`src/rtl/upg_loader.sv`:
```
// rtl/upg_loader.sv - UART framed program loader driving the memory programming port
module upg_loader #(
    parameter int TIMEOUT_CYCLES = 1_000_000,
    parameter int MAX_WORDS      = 16384
) (
    input  logic        clock,
    input  logic        rst_n,
    input  logic        rx_valid,
    input  logic [7:0]  rx_data,
    output logic        upg_wen_o,
    output logic        upg_sel_o,
    output logic [13:0] upg_adr_o,
    output logic [31:0] upg_dat_o,
    output logic        upg_done_o,
    output logic        err_o
);

    localparam int              TW       = (TIMEOUT_CYCLES > 2) ? $clog2(TIMEOUT_CYCLES) : 1;
    localparam logic [TW-1:0]   TMO_LAST = TW'(TIMEOUT_CYCLES - 1);
    localparam logic [15:0]     MAX_N    = 16'(MAX_WORDS);
    localparam logic [7:0]      HDR      = 8'hA5;

    typedef enum logic [2:0] {
        S_IDLE,
        S_TARGET,
        S_LEN_LO,
        S_LEN_HI,
        S_DATA,
        S_CSUM,
        S_DONE,
        S_ERROR
    } state_t;

    state_t         state;
    logic           tgt_sel;
    logic [7:0]     len_lo;
    logic [15:0]    len;
    logic [15:0]    word_idx;
    logic [1:0]     byte_idx;
    logic [23:0]    word_buf;
    logic [7:0]     csum;
    logic [TW-1:0]  tmo_cnt;

    logic [15:0]    len_n;
    logic [15:0]    idx_inc;
    logic [7:0]     csum_n;
    logic           in_frame;

    // Next-value helpers shared by the parser below
    always_comb begin
        len_n    = {rx_data, len_lo};
        idx_inc  = word_idx + 16'd1;
        csum_n   = csum ^ rx_data;
        in_frame = (state == S_TARGET) || (state == S_LEN_LO) || (state == S_LEN_HI)
                || (state == S_DATA)   || (state == S_CSUM);
    end

    // Frame parser, word assembly, write strobe and inter-byte timeout
    always_ff @(posedge clock or negedge rst_n) begin
        if (!rst_n) begin
            state      <= S_IDLE;
            tgt_sel    <= 1'b0;
            len_lo     <= 8'd0;
            len        <= 16'd0;
            word_idx   <= 16'd0;
            byte_idx   <= 2'd0;
            word_buf   <= 24'd0;
            csum       <= 8'd0;
            tmo_cnt    <= '0;
            upg_wen_o  <= 1'b0;
            upg_sel_o  <= 1'b0;
            upg_adr_o  <= 14'd0;
            upg_dat_o  <= 32'd0;
            upg_done_o <= 1'b0;
            err_o      <= 1'b0;
        end else begin
            upg_wen_o <= 1'b0;
            if (rx_valid) begin
                // A byte always wins over a simultaneous timeout terminal count
                tmo_cnt <= '0;
                case (state)
                    S_IDLE, S_DONE, S_ERROR: begin
                        if (rx_data == HDR) begin
                            state      <= S_TARGET;
                            upg_done_o <= 1'b0;
                            err_o      <= 1'b0;
                        end
                    end
                    S_TARGET: begin
                        if (rx_data[7:1] == 7'd0) begin
                            tgt_sel <= rx_data[0];
                            state   <= S_LEN_LO;
                        end else begin
                            state <= S_ERROR;
                            err_o <= 1'b1;
                        end
                    end
                    S_LEN_LO: begin
                        len_lo <= rx_data;
                        state  <= S_LEN_HI;
                    end
                    S_LEN_HI: begin
                        if ((len_n == 16'd0) || (len_n > MAX_N)) begin
                            state <= S_ERROR;
                            err_o <= 1'b1;
                        end else begin
                            len      <= len_n;
                            word_idx <= 16'd0;
                            byte_idx <= 2'd0;
                            csum     <= 8'd0;
                            state    <= S_DATA;
                        end
                    end
                    S_DATA: begin
                        csum     <= csum_n;
                        byte_idx <= byte_idx + 2'd1;
                        case (byte_idx)
                            2'd0:    word_buf[7:0]   <= rx_data;
                            2'd1:    word_buf[15:8]  <= rx_data;
                            2'd2:    word_buf[23:16] <= rx_data;
                            default: begin
                                // Address, data and target only move on a strobe
                                upg_wen_o <= 1'b1;
                                upg_sel_o <= tgt_sel;
                                upg_adr_o <= word_idx[13:0];
                                upg_dat_o <= {rx_data, word_buf};
                                word_idx  <= idx_inc;
                                if (idx_inc == len) begin
                                    state <= S_CSUM;
                                end
                            end
                        endcase
                    end
                    S_CSUM: begin
                        if (rx_data == csum) begin
                            state      <= S_DONE;
                            upg_done_o <= 1'b1;
                        end else begin
                            state <= S_ERROR;
                            err_o <= 1'b1;
                        end
                    end
                    default: state <= S_IDLE;
                endcase
            end else if (in_frame) begin
                if (tmo_cnt == TMO_LAST) begin
                    state      <= S_ERROR;
                    err_o      <= 1'b1;
                    upg_done_o <= 1'b0;
                    tmo_cnt    <= '0;
                end else begin
                    tmo_cnt <= tmo_cnt + TW'(1);
                end
            end
        end
    end

endmodule

```
`config.mk`:
```
export PLATFORM = ihp-sg13g2
export DESIGN_NAME = upg_loader
export DESIGN_NICKNAME = d
export VERILOG_FILES = /design/src/rtl/upg_loader.sv
export SDC_FILE = /design/constraint.sdc
export NUM_CORES = 1
export LEC_CHECK = 0
export BUFFER_PORTS_ARGS = -buffer_cell sg13g2_buf_2
export CAP_MARGIN = 20
export CORE_MARGIN = 35
export CORE_UTILIZATION = 39
export CTS_BUF_LIST = sg13g2_buf_8
export CTS_CLUSTER_DIAMETER = 40
export DETAILED_ROUTE_END_ITERATION = 12
export PLACE_DENSITY = 0.59
export REMOVE_ABC_BUFFERS = 1
export SYNTH_ARGS = -nofsm -noshare
export SYNTH_HDL_FRONTEND = slang
export SYNTH_SLANG_ARGS = --single-unit
```
`constraint.sdc`:
```
create_clock -name clock -period 2.45 [get_ports clock]
set_input_delay 0.245 -clock clock [delete_from_list [all_inputs] [get_ports clock]]
set_output_delay 0.245 -clock clock [all_outputs]
set_load 0.02 [all_outputs]
```
`ihp-sg13g2_excerpts/config.mk`:
```
# From ihp-sg13g2/config.mk (excerpt)
# A value set with ?= is a default, which the design's own settings replace.
export DONT_USE_CELLS += \
sg13g2_lgcp_1 \
sg13g2_sighold \
sg13g2_slgcp_1 \
sg13g2_dfrbp_2
export IO_PLACER_V ?= Metal2
export IO_PLACER_H ?= Metal3
export CORE_MARGIN ?= 17.5
export PLACE_DENSITY ?= 0.65
export MIN_ROUTING_LAYER    ?= Metal2
export MAX_ROUTING_LAYER    ?= Metal5
```
`ihp-sg13g2_excerpts/tech.lef`:
```
# From ihp-sg13g2/lef/sg13g2_tech.lef (excerpt)
LAYER Metal2
  TYPE ROUTING ;
  DIRECTION VERTICAL ;
  PITCH 0.48 ;
  WIDTH 0.20 ;
END Metal2
LAYER Metal3
  TYPE ROUTING ;
  DIRECTION HORIZONTAL ;
  PITCH 0.42 ;
  WIDTH 0.20 ;
END Metal3
LAYER Metal4
  TYPE ROUTING ;
  DIRECTION VERTICAL ;
  PITCH 0.48 ;
  WIDTH 0.20 ;
END Metal4
LAYER Metal5
  TYPE ROUTING ;
  DIRECTION HORIZONTAL ;
  PITCH 0.42 ;
  WIDTH 0.20 ;
END Metal5
# From ihp-sg13g2/lef/sg13g2_stdcell.lef (excerpt)
SITE CoreSite
  CLASS CORE ;
  SIZE 0.48 BY 3.78 ;
END CoreSite
```
`ihp-sg13g2_excerpts/setRC.tcl`:
```
# From ihp-sg13g2/setRC.tcl (excerpt)
# kohm/um and pF/um, for estimates until the routed wires are extracted.
set_layer_rc -layer Metal2 -resistance 2.53519E-03 -capacitance 1.69121E-04
set_layer_rc -layer Metal3 -resistance 1.54329E-03 -capacitance 1.82832E-04
set_layer_rc -layer Metal4 -resistance 6.31424E-04 -capacitance 1.66454E-04
set_layer_rc -layer Metal5 -resistance 6.84051E-04 -capacitance 8.57431E-05
set_wire_rc -signal -resistance 2.07259E-03 -capacitance 1.73072E-04
set_wire_rc -clock -resistance 2.48603E-03 -capacitance 1.44812E-04
```
`ihp-sg13g2_excerpts/cells.lib`:
```
/* Parts of the Liberty data used for synthesis and timing (excerpt, values as in the source).
   Cells: for some kinds of gate, the type with the most instances after synthesis (run 1). It also
   covers part of the worst setup path after layout (run 1). Some of that path's arcs have their
   delay table, with only the index points near the path's slews and loads. Other cells, attributes
   and tables are omitted. */
/* ihp-sg13g2/lib/sg13g2_stdcell_typ_1p20V_25C.lib */
library (sg13g2_stdcell_typ_1p20V_25C) {
  delay_model : table_lookup;
  capacitive_load_unit (1,pf);
  leakage_power_unit : "1pW";
  time_unit : "1ns";
  voltage_unit : "1V";
  nom_temperature : 25;
  nom_voltage : 1.2;
  operating_conditions (sg13g2_stdcell_typ_1p20V_25C) {
    process : 1;
    temperature : 25;
    voltage : 1.2;
  }
  lu_table_template (TIMING_DELAY_7x7ds1) {
    variable_1 : input_net_transition;
    variable_2 : total_output_net_capacitance;
  }
  cell (sg13g2_buf_1) {
    area : 7.2576;
    pin (X) {
      direction : "output";
      function : "A";
      timing () {
        related_pin : "A";
        timing_sense : positive_unate;
        timing_type : combinational;
        cell_fall (TIMING_DELAY_7x7ds1) {
          index_1 ("0.0186, 0.0966, 0.174");
          index_2 ("0.0234, 0.039");
          values ( \
            "0.107891, 0.142774", \
            "0.142136, 0.177085", \
            "0.163464, 0.198522" \
          );
        }
      }
    }
    pin (A) {
      direction : "input";
      capacitance : 0.00226339;
    }
  }
  cell (sg13g2_dfrbpq_1) {
    area : 48.9888;
    cell_leakage_power : 510.516;
    pin (Q) {
      direction : "output";
      function : "IQ";
      timing () {
        related_pin : "CLK";
        timing_sense : non_unate;
        timing_type : rising_edge;
        cell_fall (TIMING_DELAY_7x7ds1) {
          index_1 ("0.0186, 0.0966");
          index_2 ("0.001, 0.0234, 0.039");
          values ( \
            "0.154285, 0.209118, 0.243731", \
            "0.191894, 0.246853, 0.281603" \
          );
        }
      }
    }
    pin (CLK) {
      direction : "input";
      capacitance : 0.00276968;
    }
    pin (D) {
      direction : "input";
      capacitance : 0.00141962;
    }
    pin (RESET_B) {
      direction : "input";
      capacitance : 0.00508666;
    }
    ff (IQ,IQN) {
      clear : "RESET_B'";
      clocked_on : "CLK";
      next_state : "D";
    }
  }
  cell (sg13g2_mux2_1) {
    area : 18.144;
    cell_leakage_power : 246.339;
    pin (X) {
      direction : "output";
      function : "(!S*A0)+(S*A1)";
    }
    pin (A0) {
      direction : "input";
      capacitance : 0.00278055;
    }
    pin (A1) {
      direction : "input";
      capacitance : 0.00288461;
    }
    pin (S) {
      direction : "input";
      capacitance : 0.00505031;
    }
  }
  cell (sg13g2_nand3_1) {
    area : 9.072;
    pin (Y) {
      direction : "output";
      function : "!(A*B*C)";
      timing () {
        related_pin : "C";
        timing_sense : negative_unate;
        timing_type : combinational;
        cell_fall (TIMING_DELAY_7x7ds1) {
          index_1 ("0.0966, 0.174, 0.3294");
          index_2 ("0.001, 0.0234");
          values ( \
            "0.0828929, 0.223763", \
            "0.099889, 0.250183", \
            "0.123249, 0.295429" \
          );
        }
      }
    }
    pin (A) {
      direction : "input";
      capacitance : 0.00287977;
    }
    pin (B) {
      direction : "input";
      capacitance : 0.00300949;
    }
    pin (C) {
      direction : "input";
      capacitance : 0.00297917;
    }
  }
  cell (sg13g2_nor2_1) {
    area : 7.2576;
    cell_leakage_power : 82.9235;
    pin (Y) {
      direction : "output";
      function : "!(A+B)";
      timing () {
        related_pin : "B";
        timing_sense : negative_unate;
        timing_type : combinational;
        cell_rise (TIMING_DELAY_7x7ds1) {
          index_1 ("0.0186, 0.0966");
          index_2 ("0.001, 0.0234");
          values ( \
            "0.0354437, 0.167884", \
            "0.0583183, 0.203188" \
          );
        }
      }
    }
    pin (A) {
      direction : "input";
      capacitance : 0.00304068;
    }
    pin (B) {
      direction : "input";
      capacitance : 0.00291906;
    }
  }
  cell (sg13g2_or2_1) {
    area : 9.072;
    pin (X) {
      direction : "output";
      function : "(A+B)";
      timing () {
        related_pin : "A";
        timing_sense : positive_unate;
        timing_type : combinational;
        cell_fall (TIMING_DELAY_7x7ds1) {
          index_1 ("0.0966, 0.174, 0.3294");
          index_2 ("0.001, 0.0234");
          values ( \
            "0.122088, 0.187558", \
            "0.142595, 0.209748", \
            "0.172335, 0.242905" \
          );
        }
      }
    }
    pin (A) {
      direction : "input";
      capacitance : 0.00246875;
    }
    pin (B) {
      direction : "input";
      capacitance : 0.00229712;
    }
  }
}
```
# The excerpt's cells in the synthesized netlist (run 1)
# synth_cell_usage
cell,n,total_area_um2
dfrbpq_1,148,7250.3
mux2_1,110,1995.8
nor2_1,39,283.0
buf_1,35,254.0
nand3_1,23,208.7
or2_1,5,45.4
other types (30),310,3354.6
all cells,670,13391.9

# Slew, load and delay along the final worst setup path (run 1)
# Loads are pin plus wire capacitance. Wire resistance can move a delay away from a plain table lookup.
# layout_path_start
path_type,reg2reg
launch_clock_arrival_ns,0.2985
# layout_arcs
cell,pins,edges,wire_delay_in_ns,input_transition_ns,output_load_pF,cell_delay_ns,out_arrival_ns
dfrbpq_1,CLK -> Q,rise -> fall,0.0000,0.0245,0.0223,0.2090,0.5075
buf_1,A -> X,fall -> fall,0.0003,0.0760,0.0277,0.1425,0.6503
nor2_1,B -> Y,fall -> rise,0.0003,0.0919,0.0116,0.1248,0.7754
nand3_1,C -> Y,rise -> fall,0.0001,0.1184,0.0226,0.2255,1.0010
or2_1,A -> X,fall -> fall,0.0003,0.2227,0.0105,0.1808,1.1821
buf_1,A -> X,fall -> fall,0.0001,0.0518,0.0377,0.1539,1.3361
buf_1,A -> X,fall -> fall,0.0011,0.1222,0.0280,0.1590,1.4962
buf_1,A -> X,fall -> fall,0.0006,0.0932,0.0364,0.1694,1.6662
buf_1,A -> X,fall -> fall,0.0006,0.1182,0.0387,0.1822,1.8490
mux2_1,S -> X,fall -> rise,0.0004,0.1253,0.0046,0.1675,2.0169
# layout_path_end
arrival_ns,2.0170
t_required_ns,2.6292
slack_ns,0.6122

==> impl_summary.txt, run 1 <==
----------------------------------------------------
[Yosys]
  Most used flip-flop cell after synthesis ... sg13g2_dfrbpq_1
  Synth Instances ... 670
  Most common library cells after synthesis ... sg13g2_dfrbpq_1 (148), sg13g2_mux2_1 (110), sg13g2_nor2_1 (39), sg13g2_nand2_1 (38), sg13g2_buf_1 (35)
  Yosys reg bits ... 148
  Main area contributors after synthesis ... sg13g2_dfrbpq_1 (54%), sg13g2_mux2_1 (15%), sg13g2_o21ai_1 (2.2%)
  Xor/xnor share of the synthesized area ... 3.69%
  Average footprint of a synthesized cell ... 20.0 um^2
  Share of the synthesized area in the top cell type ... 54.1%
  Main combinational cell family by area after synthesis ... multiplexers
  Library cell with the highest instance count after synthesis ... sg13g2_dfrbpq_1
  Ys Warns ... 1
  Cell area after synthesis ... 13400 um^2
  Post-synthesis share of cell area spent on and, or, nand and nor gates ... 14.7%
  Cell taking the most area after synthesis ... sg13g2_dfrbpq_1
  Unique masters post-synth ... 36
  Fraction of the mapped netlist area in compound gates ... 6.80%
  Share of synthesized area occupied by flip-flops and latches ... 54.1%
  Multiplexer share of the synthesized area ... 15.2%

[Final layout]
  Signed area change from the synthesized netlist to the final layout ... 12.6%
  Layout cell share with drive strength beyond 1 ... 16.4%
  Core Util, Final ... 45.0%
  Count of inserted antenna diode cells ... 0
  Fin nets ... 805

[Clock network]
  Clock latency on the worst-skew pair ... 0.30 ns
  Clock transition at path regs ... 0.03 ns
  Buffer levels on the longest clock path ... 3
  H-tree level count ... 5
  Total clock sinks ... 148
  TritonCTS clock tree ... built
  CTS hold repair buffers ... 0
  Number of buffers inserted to repair setup after CTS ... 0
  Root cell of the clock tree ... sg13g2_buf_8
  Resized Gates After CTS ... 0
  CTS Buf Count ... 49

[Pwr]
  Worst voltage drop across the vdd grid ... 4750 uV
  Leak Pwr ... 1.24 uW
  Power density over the cells ... 462 nW/um^2

[Timing]
  Worst Max-Slew Pin Slew ... 0.425 ns
  Number of pins with negative max-slew slack in the final report ... 0
  Setup tns final ... 0 ns
  Max frequency ... 544 MHz
  Count of endpoints failing setup in the final report ... 0
  RSZ-0062 raised after global routing ... no
  Ratio of final minimum period to clock period ... 75.0%
  Clock skew after layout ... 0.00477 ns
  Max-fanout violation count ... 1
  Final critical-path required period ... 1.84 ns
  Max_slew headroom ... 83.1%
  Final Hold Fails ... 0

[Setup path]
  Reg-to-reg setup timing slack ... 0.61 ns
  Worst setup path class ... register to register
  Critical path data arrival time ... 2.02 ns
  Endpoint required time on the critical path ... 2.63 ns
  Critical path launch point type ... register
  Maximum fanout encountered on the critical timing path ... 8
  CP Capture Type ... register

[Drt]
  Routed WL per cell ... 31.9 um
  Total length of routed wires ... 25600 um
  Total iterations of the first detailed-routing run ... 4
  Mean number of vias per cell ... 6.47
  Drt drc ... 0
  DRT iter0 DRCs ... 242
  Total via count in the routed design ... 5202
  Antenna-violating nets left ... 0

[Die]
  Starting density of the core ... 39.9%
  Top-level I/O count ... 61
  Chip height ... 255 um
  Standard cell core area ... 33500 um^2
  Count of inserted tapcells ... 0
  DIE AREA ... 65200 um^2
  Number of placement rows ... 48
  Width of the chip ... 255 um

[Place]
  Global placer's final weighted congestion ... 0.481
  Number of buffers inserted by port buffering ... 60
  DP HPWL ... 19400 um

[Global routing]
  Overflow left after global routing ... 0
  Global-route wire length before repair ... 39700 um
  GR Util All Layers ... 5.23%
  Number of global-route vias before repair ... 5536
  Antenna violations before repair ... 0
  Maximum number of pins on one net before global-route repair ... 17

[Outcome]
  Failing checks ... max-fanout violations
  Outcome ... finished with violations

[Worst hold path]
  Class of the tightest hold or removal check ... input port to asynchronous set/reset pin

[Run]
  Max cap viols ... 0

----------------------------------------------------
## registers in the layout, indices dropped and copies added, names as in the netlist
name,flops
upg_done_o,1
upg_wen_o,1
upg_adr_o,14
upg_sel_o,1
err_o,1
byte_idx,2
state,3
word_idx,16
word_buf,24
csum,8
len,16
tmo_cnt,20
len_lo,8
tgt_sel,1
upg_dat_o,32
## per-layer routing
layer / GRT usage, % / vias up / wire length, um
Metal1: - / 2705 / -
Metal2: 13.1 / 2396 / 14000
Metal3: 8.29 / 101 / 11000
Metal4: 0.0392 / 0 / 694
Metal5: 0 / - / 0
## cells by family after synthesis
| kind of cell | count (synthesis) |
|---|---|
| compound gates | 89 |
| xor+xnor | 34 |
| buf+inv | 84 |
| flops | 148 |
| mux | 111 |
| simple gates | 204 |
## final timing paths
check	startpoint	endpoint	cells after the start
worst max-delay path	state[1]$_DFFE_PN0P_	upg_adr_o[1]$_DFFE_PN0P_	9
worst min-delay path	rst_n	len_lo[6]$_DFFE_PN0P_	1
worst max register to register	state[1]$_DFFE_PN0P_	upg_adr_o[1]$_DFFE_PN0P_	9
worst min register to register	upg_adr_o[11]$_DFFE_PN0P_	upg_adr_o[11]$_DFFE_PN0P_	2
max in group asynchronous	rst_n	upg_adr_o[12]$_DFFE_PN0P_	4
min in group clock	rx_data[0]	upg_dat_o[24]$_DFFE_PN0P_	2
## layout by cell type (no fill, tap or decap), drive strengths merged, types with 8 or more instances in the layout
cell and instances:
nor4 16, nand4 11, a21oi 42, nor3 18, nand2 39, nand3 23
inv 39, and2 10, nor2b 8, xnor2 15, mux2 110, dfrbpq 148
o21ai 33, xor2 19, nor2 40, buf 179
## power by group
group          switching (uW)  total, uW  internal (uW)
sequential                193       3960           3770
combinational             400        769            370
clock                     755       2230           1480
total                    1350       6960           5620
## cell type report
class,instances,area (um^2)
clock buffers,49,1160
clock inverters,12,65.3
fillers,1939,18400
inverters,27,149
multi-input cells,438,5410
flip-flops and latches,148,7250
repair buffers,130,1050
## worst max-delay path, cell delays in order, from the launching register on
cell             delay, ns
sg13g2_dfrbpq_1       0.21
sg13g2_buf_1          0.14
sg13g2_nor2_1         0.12
sg13g2_nand3_1        0.23
sg13g2_or2_1          0.18
sg13g2_buf_1          0.15
sg13g2_buf_1          0.16
sg13g2_buf_1          0.17
sg13g2_buf_1          0.18
sg13g2_mux2_1         0.17
## metrics by stage
stage	cell area (um^2)	hold slack [ns]	instances	setup slack [ns]	total power, uW
after floorplan	12800	0.264	613	0.245	4470
after global placement	13900	0.273	743	0.596	4730
after detailed placement	13900	0.280	743	0.534	4750
after CTS	15100	0.127	804	0.626	6990
after global routing	15100	0.120	804	0.401	7230
final	15100	0.154	804	0.612	6960
(Power assumes the default switching activity.)
==> run 2, diff against run 1 <==
Settings changed: ABC_AREA set to 1, PLACE_DENSITY 0.59 to 0.6.
Clock period 2.45 ns to 1.84 ns, I/O delays scaled along.
==> run 2 against run 1 <==
Effect of this change: the flow finishes with violations (max-fanout violations, negative setup slack); synthesized area is 8.9% lower; cell count up 12%; non-clock buffer count increased by 27; sequential share of layout area up 1.9 points.
==> impl_summary.txt, run 2 <==
----------------------------------------------------
[Timing]
  Max frequency ... 518 MHz (-4.7%)
  Max-fanout violation count ... 1 (unchanged)
  Count of endpoints failing setup in the final report ... 4 (+4)
  RSZ-0062 raised after global routing ... yes
  Worst Max-Slew Pin Slew ... 0.264 ns (-0.161 ns)
  Final Hold Fails ... 0 (unchanged)
  Ratio of final minimum period to clock period ... 105% (+30 points)
  Clock skew after layout ... 0.00693 ns (+0.00216 ns)
  Final worst slack ... -0.0893 ns (-0.701 ns)
  Number of pins with negative max-slew slack in the final report ... 0 (unchanged)
  Max_slew headroom ... 89.5% (+6.4 points)
  Final critical-path required period ... 1.93 ns (+0.0915 ns)

[Pwr]
  Power density over the cells ... 821 nW/um^2 (+78%)
  Leak Pwr ... 1.09 uW (-12%)
  Worst voltage drop across the vdd grid ... 20800 uV (+340%)
  Clock network power share ... 24.9% (-7.1 points)
  Psw ... 2890 uW (+110%)
  Sequential Power Share ... 54.9% (-2.0 points)
  Total power after layout ... 11900 uW (+71%)
  Relative contribution of combinational cells to total power ... 20.2% (+9.2 points)
  Power Internal ... 9020 uW (+61%)
  Switching share of total power ... 24.2% (+4.9 points)

[Drt]
  Total length of routed wires ... 23300 um (-9.3%)
  Wire length on Metal2 ... 12400 um (-11%)
  Metal4 routed WL ... 548 um (-21%)
  Mean number of vias per cell ... 5.99 (-7.5%)
  Total via count in the routed design ... 5371 (+3.2%)
  Total iterations of the first detailed-routing run ... 4 (unchanged)
  Metal3 routed wirelength ... 10300 um (-6.3%)
  Routed WL per cell ... 25.9 um (-19%)
  Antenna-violating nets left ... 0 (unchanged)
  Drt drc ... 0 (unchanged)
  DRT iter0 DRCs ... 307 (+27%)

[Die]
  Standard cell core area ... 30700 um^2 (-8.4%)
  Width of the chip ... 247 um (-3.3%)
  Starting density of the core ... 39.7% (-0.24 points)
  Count of inserted tapcells ... 0 (unchanged)
  Chip height ... 247 um (-3.3%)
  Number of placement rows ... 46 (-4.2%)
  DIE AREA ... 60900 um^2 (-6.5%)
  Top-level I/O count ... 61 (unchanged)

[Place]
  Placed cell count ... 817 (+10%)
  DP HPWL ... 17400 um (-10%)
  Number of buffers inserted by port buffering ... 60 (unchanged)
  Global placer's final weighted congestion ... 0.488 (+1.5%)

[Final layout]
  Layout Cells excl Fill ... 897 (+12%)
  Layout cell share with drive strength beyond 1 ... 17.2% (+0.75 points)
  Biggest registers after layout ... upg_dat_o (32), word_buf (24), tmo_cnt (20)
  FILL cells ... 1818 (-6.2%)
  Top register by number of flip-flops ... upg_dat_o
  Top library cells by usage in the layout, fill and taps aside ... sg13g2_dfrbpq_1 (147), sg13g2_nand2_1 (113), sg13g2_inv_1 (85), sg13g2_buf_1 (81)
  Number of flip-flops in the largest register ... 32 (unchanged)
  Fin nets ... 898 (+12%)
  Commonest non-fill, non-tap cell in the layout ... sg13g2_dfrbpq_1
  Signed area change from the synthesized netlist to the final layout ... 18.9%
  Count of inserted antenna diode cells ... 0 (unchanged)

[Clock network]
  TritonCTS clock tree ... built
  CTS Buf Count ... 49 (unchanged)
  Total clock sinks ... 148 (unchanged)
  Clock transition at path regs ... 0.03 ns (about the same)
  Clock latency on the worst-skew pair ... 0.30 ns (about the same)
  Buffer levels on the longest clock path ... 3 (unchanged)
  CTS hold repair buffers ... 0 (unchanged)
  H-tree level count ... 5 (unchanged)
  Root cell of the clock tree ... sg13g2_buf_8

[Yosys]
  Yosys reg bits ... 148 (unchanged)
  Share of the synthesized area in the top cell type ... 59.5% (+5.3 points)
  Main area contributors after synthesis ... sg13g2_dfrbpq_1 (59%), sg13g2_nand2_1 (7.5%), sg13g2_o21ai_1 (5.4%)
  Share of synthesized area occupied by flip-flops and latches ... 59.5% (+5.3 points)
  Unique masters post-synth ... 27 (-25%)
  Average footprint of a synthesized cell ... 17.2 um^2 (-14%)
  Most used flip-flop cell after synthesis ... sg13g2_dfrbpq_1
  Most common library cells after synthesis ... sg13g2_dfrbpq_1 (148), sg13g2_nand2_1 (126), sg13g2_inv_1 (75), sg13g2_nor2_1 (74), sg13g2_o21ai_1 (73)
  Ys Warns ... 1 (unchanged)
  Cell area after synthesis ... 12200 um^2 (-8.9%)
  Library cell with the highest instance count after synthesis ... sg13g2_dfrbpq_1
  Synth Instances ... 707 (+5.5%)
  Cell taking the most area after synthesis ... sg13g2_dfrbpq_1

[Setup path]
  Largest delay share family, worst path ... simple AND/OR/NAND/NOR gates
  Cell breakdown of the critical path ... nand3_1 -> nor3_2 -> nand4_1 -> buf_1 -> nor3_2 -> nand3_1 -> buf_4 -> nor3_2 -> nand3_1 -> nand2_2 -> nand2_2 -> nand2_2 -> nand3_1 -> nand2_2 -> nand2_2 -> nand2_1 -> nand2_1
  Maximum fanout encountered on the critical timing path ... 4 (-4)
  Worst setup path class ... register to register
  Number of cells traversed by the worst register-to-register path ... 17 (+8)
  Reg2Reg Capture Point ... state[1]$_DFFE_PN0P_
  Slowest CP cell ... sg13g2_dfrbpq_1
  Cell repeated most along the worst path ... sg13g2_nand2_2
  Longest individual stage delay on the worst path ... 0.18 ns (-0.05 ns)
  Buffer and inverter count on the worst path ... 2 (-3)
  Critical path data arrival time ... 2.11 ns (+0.09 ns)
  Reg-to-reg startpoint ... word_idx[0]$_DFFE_PN0P_
  Endpoint required time on the critical path ... 2.02 ns (-0.61 ns)
  CP Capture Type ... register
  Reg-to-reg setup timing slack ... -0.09 ns (-0.70 ns)
  Critical path launch point type ... register

[Outcome]
  Outcome ... finished with violations
  Failing checks ... max-fanout violations, negative setup slack

[Global routing]
  Overflow left after global routing ... 0 (unchanged)
  Antenna violations before repair ... 0 (unchanged)
  GR Util All Layers ... 5.09% (-0.14 points)
  Global-route wire length before repair ... 36700 um (-7.6%)
  Number of global-route vias before repair ... 5595 (+1.1%)
  Maximum number of pins on one net before global-route repair ... 17 (unchanged)

[Worst hold path]
  End of the worst hold path ... tmo_cnt[10]$_DFFE_PN0P_
  Number of cells traversed by the worst hold path ... 2
  Class of the tightest hold or removal check ... input port to register
  Hold path start ... rx_valid

[Run]
  Max cap viols ... 0 (unchanged)

----------------------------------------------------
## run 2: worst max path at each step
stage	start	to	cells past startpoint
after floorplan	state[2]$_DFFE_PN0P_	word_idx[0]$_DFFE_PN0P_	11
after global routing	word_idx[0]$_DFFE_PN0P_	state[2]$_DFFE_PN0P_	17
final	word_idx[0]$_DFFE_PN0P_	state[1]$_DFFE_PN0P_	17
after global placement	word_idx[0]$_DFFE_PN0P_	state[1]$_DFFE_PN0P_	20
after CTS	word_idx[2]$_DFFE_PN0P_	state[2]$_DFFE_PN0P_	17
after detailed placement	word_idx[0]$_DFFE_PN0P_	state[2]$_DFFE_PN0P_	20
## run 2: final cells by class
type | count | area (um^2) | area share [%]
sequential | 148 | 7250 | 50.0
timing repair buffer | 157 | 1290 | 8.92
inverter | 75 | 412 | 2.84
multi-input combinational | 456 | 4330 | 29.8
clock buffer | 49 | 1160 | 7.97
clock inverter | 12 | 65.3 | 0.450
## run 2: logic make-up (layout without fill, tap and decap cells)
family	after synthesis	in the layout	share of synthesized area, %
AOI/OAI and AO/OA	111	111	8.41
xor gates and xnor gates	22	22	2.62
buffers and inverters	103	293	5.64
DFF	148	148	59.5
muxes	30	30	4.46
and+or+nand+nor	293	293	19.4
## run 2: power by group through the flow
stage                     sequential [uW]  clock, uW  combinational, uW
after detailed placement             6570          0               2320
after CTS                            6540       3010               2390
after global placement               6540          0               2270
after floorplan                      6700          0               1220
final                                6530       2970               2400
after global routing                 6640       3170               2700
## run 2: through the flow
stage	cell area [um^2]	hold slack, ns	setup WS [ns]	TNS [ns]	util, %
floorplan	11900	0.243	-1.67	-77.42	-
global placement	13000	0.278	0.0142	0	42.5
detailed placement	13000	0.282	-0.0542	-0.139	42.5
CTS	14400	0.0685	0.00550	0	46.9
global route	14500	0.0641	-0.203	-0.761	47.2
finish	14500	0.0751	-0.0893	-0.245	47.2
## run 2: metal layers
layer / part of all wire, % / vias to the layer above / track usage, %
Metal4: 2.4 / 0 / 0
Metal3: 44 / 74 / 8.34
Metal5: 0 / - / 0
Metal1: - / 2822 / -
Metal2: 53 / 2475 / 12.4
## run 2: timing repair
action,in CTS,in global routing
endpoints found under the setup margin,3,8
setup buffers,16,4
resized for setup,4,25
pin swaps,3,10
==> run 3, diff against run 2 <==
Settings changed: CELL_PAD_IN_SITES_DETAIL_PLACEMENT set to 1, CELL_PAD_IN_SITES_GLOBAL_PLACEMENT set to 1, PLACE_DENSITY 0.6 to 0.71.
==> run 3 against run 2 <==
Effect of this change: the run still ends with max-fanout violations, negative setup slack unresolved; worst setup slack worse by 0.15 ns; non-clock buffer count is 2 lower; critical path type unchanged; critical endpoint is now word_idx[9]$_DFFE_PN0P_; clock skew is 0.00071 ns higher; global-route usage is 0.38 points higher.
==> impl_summary.txt, run 3 (synthesized netlist as in run 2, its figures left out) <==
----------------------------------------------------
[Clock network]
  Clock transition at path regs ... 0.02 ns (about the same)
  Clock latency on the worst-skew pair ... 0.31 ns (about the same)
  CTS Buf Count ... 49 (unchanged)
  TritonCTS clock tree ... built
  CTS hold repair buffers ... 0 (unchanged)
  Total clock sinks ... 148 (unchanged)
  Buffer levels on the longest clock path ... 3 (unchanged)
  H-tree level count ... 5 (unchanged)
  Root cell of the clock tree ... sg13g2_buf_8

[Timing]
  Max_slew headroom ... 88.7% (-0.78 points)
  RSZ-0062 raised after global routing ... yes
  Final critical-path required period ... 2.07 ns (+0.145 ns)
  Worst Max-Slew Pin Slew ... 0.283 ns (+0.0194 ns)
  Clock skew after layout ... 0.00764 ns (+0.000709 ns)
  Setup tns final ... -0.495 ns (-0.250 ns)
  Max frequency ... 482 MHz (-7.0%)
  Number of pins with negative max-slew slack in the final report ... 0 (unchanged)
  Count of endpoints failing setup in the final report ... 4 (unchanged)
  Max-fanout violation count ... 1 (unchanged)
  Final worst slack ... -0.234 ns (-0.145 ns)
  Final Hold Fails ... 0 (unchanged)
  Ratio of final minimum period to clock period ... 113% (+7.9 points)

[Run]
  Max cap viols ... 0 (unchanged)

[Final layout]
  Sequential cell area ... 7260 um^2 (about the same)
  Signed area change from the synthesized netlist to the final layout ... 18.6%
  Layout cell share with drive strength beyond 1 ... 16.1% (-1.1 points)
  Area occupied by multi-input gates ... 4290 um^2 (-0.84%)
  Number of flip-flops in the largest register ... 32 (unchanged)
  Biggest registers after layout ... upg_dat_o (32), word_buf (24), tmo_cnt (20)
  Top library cells by usage in the layout, fill and taps aside ... sg13g2_dfrbpq_1 (144), sg13g2_nand2_1 (121), sg13g2_inv_1 (86), sg13g2_buf_1 (81), sg13g2_nor2_1 (74)
  Top register by number of flip-flops ... upg_dat_o
  Core Util, Final ... 47.1% (-0.15 points)
  FILL cells ... 2088 (+15%)
  Fin nets ... 896 (-0.22%)
  Count of inserted antenna diode cells ... 0 (unchanged)
  Commonest non-fill, non-tap cell in the layout ... sg13g2_dfrbpq_1

[Setup path]
  Reg-to-reg setup timing slack ... -0.23 ns (-0.15 ns)
  Critical path data arrival time ... 2.25 ns (+0.14 ns)
  Reg-to-reg startpoint ... word_idx[0]$_DFFE_PN0P_
  Critical path launch point type ... register
  Reg2Reg Capture Point ... word_idx[9]$_DFFE_PN0P_
  Worst setup path class ... register to register
  CP Capture Type ... register
  Endpoint required time on the critical path ... 2.01 ns (about the same)
  Maximum fanout encountered on the critical timing path ... 4 (unchanged)
  Number of cells traversed by the worst register-to-register path ... 19 (+2)

[Die]
  Chip height ... 247 um (unchanged)
  Top-level I/O count ... 61 (unchanged)
  DIE AREA ... 60900 um^2 (unchanged)
  Starting density of the core ... 39.7% (unchanged)
  Standard cell core area ... 30700 um^2 (unchanged)
  Number of placement rows ... 46 (unchanged)
  Count of inserted tapcells ... 0 (unchanged)
  Width of the chip ... 247 um (unchanged)

[Worst hold path]
  Class of the tightest hold or removal check ... input port to asynchronous set/reset pin

[Place]
  Global placer's final weighted congestion ... 0.476 (-2.5%)
  DP HPWL ... 19300 um (+11%)
  Number of buffers inserted by port buffering ... 60 (unchanged)
  Worst slack at placement ... -0.0874 ns (-0.0331 ns)

[Global routing]
  Maximum number of pins on one net before global-route repair ... 17 (unchanged)
  Overflow left after global routing ... 0 (unchanged)
  Global-route wire length before repair ... 39300 um (+7.2%)
  Number of global-route vias before repair ... 5704 (+1.9%)
  Antenna violations before repair ... 0 (unchanged)
  GR Util All Layers ... 5.47% (+0.38 points)

[Pwr]
  Leak Pwr ... 1.01 uW (-7.4%)
  Worst voltage drop across the vdd grid ... 8840 uV (-58%)
  Clock network power share ... 25.1% (+0.2 points)
  Power Internal ... 8990 uW (-0.29%)
  Switching share of total power ... 24.9% (+0.61 points)
  Psw ... 2980 uW (+3.0%)
  Relative contribution of combinational cells to total power ... 20.1% (about the same)
  Sequential Power Share ... 54.8% (about the same)
  Power density over the cells ... 828 nW/um^2 (+0.85%)

[Drt]
  Total length of routed wires ... 25600 um (+9.9%)
  Antenna-violating nets left ... 0 (unchanged)
  Mean number of vias per cell ... 6.14 (+2.6%)
  Total iterations of the first detailed-routing run ... 4 (unchanged)
  Routed WL per cell ... 28.6 um (+10%)
  Total via count in the routed design ... 5498 (+2.4%)
  DRT iter0 DRCs ... 301 (-2.0%)
  Drt drc ... 0 (unchanged)

[Outcome]
  Failing checks ... max-fanout violations, negative setup slack
  Outcome ... finished with violations

----------------------------------------------------
==> run 3: power groups by stage <==
stage / logic [uW] / registers, uW / clock network, uW
4_1_cts: 2400 / 6570 / 3030
3_5_place_dp: 2360 / 6600 / 0
2_1_floorplan: 1220 / 6700 / 0
5_1_grt: 2710 / 6680 / 3200
3_3_place_gp: 2250 / 6560 / 0
6_report: 2410 / 6560 / 3000
==> run 3: what timing repair did <==
action	CTS	global route
setup buffers	7	16
endpoints found under the setup margin	3	4
gates resized for setup	7	6
pin swaps	2	3
==> run 3: per-layer routing <==
metal	global-route usage, %	wire, um	part of all wire (%)	up-vias
Metal1	-	-	-	2812
Metal2	14.5	14900	58	2596
Metal3	8.03	10100	39	90
Metal4	0	554	2.2	0
Metal5	0	0	0	-
==> run 3: cell type report <==
type                            instances  area share, %
Sequential cell                       148           50.2
Timing Repair Buffer                  155           8.85
Clock inverter                         12          0.452
Inverter                               75           2.84
Multi-Input combinational cell        456           29.7
Clock buffer                           49           7.99
==> run 3: worst max-delay path, stage by stage, from the launching register on <==
cell	delay, ns
sg13g2_dfrbpq_2	0.19
sg13g2_nand3_1	0.12
sg13g2_nor3_2	0.13
sg13g2_nand4_1	0.20
sg13g2_buf_2	0.15
sg13g2_buf_1	0.07
sg13g2_o21ai_1	0.10
sg13g2_nand2_2	0.08
sg13g2_buf_1	0.08
sg13g2_buf_1	0.08
sg13g2_buf_1	0.09
sg13g2_buf_1	0.09
sg13g2_buf_1	0.08
sg13g2_buf_1	0.07
sg13g2_buf_1	0.07
sg13g2_buf_1	0.07
sg13g2_buf_1	0.07
sg13g2_buf_1	0.06
sg13g2_buf_1	0.06
sg13g2_o21ai_1	0.08
==> run 3: how the worst max path moves through the flow <==
stage                                  from                 endpoint  slack (ns)  cells past startpoint
detailed placement  word_idx[0]$_DFFE_PN0P_     state[0]$_DFFE_PN0P_       -0.09                     16
CTS                 word_idx[0]$_DFFE_PN0P_     state[0]$_DFFE_PN0P_       -0.04                     13
finish              word_idx[0]$_DFFE_PN0P_  word_idx[9]$_DFFE_PN0P_       -0.23                     19
floorplan              state[2]$_DFFE_PN0P_  word_idx[0]$_DFFE_PN0P_       -1.67                     11
global placement    word_idx[1]$_DFFE_PN0P_     state[0]$_DFFE_PN0P_        0.05                     19
global route        word_idx[0]$_DFFE_PN0P_  word_idx[9]$_DFFE_PN0P_       -0.37                     19
==> run 3: stage by stage <==
step | area (um^2) | instances | hold WS, ns | total power [uW]
global placement | 13000 | 811 | 0.280 | 8810
finish | 14500 | 895 | 0.141 | 12000
global route | 14500 | 895 | 0.118 | 12600
detailed placement | 13000 | 811 | 0.284 | 8960
CTS | 14300 | 879 | 0.127 | 12000
floorplan | 11900 | 679 | 0.243 | 7920
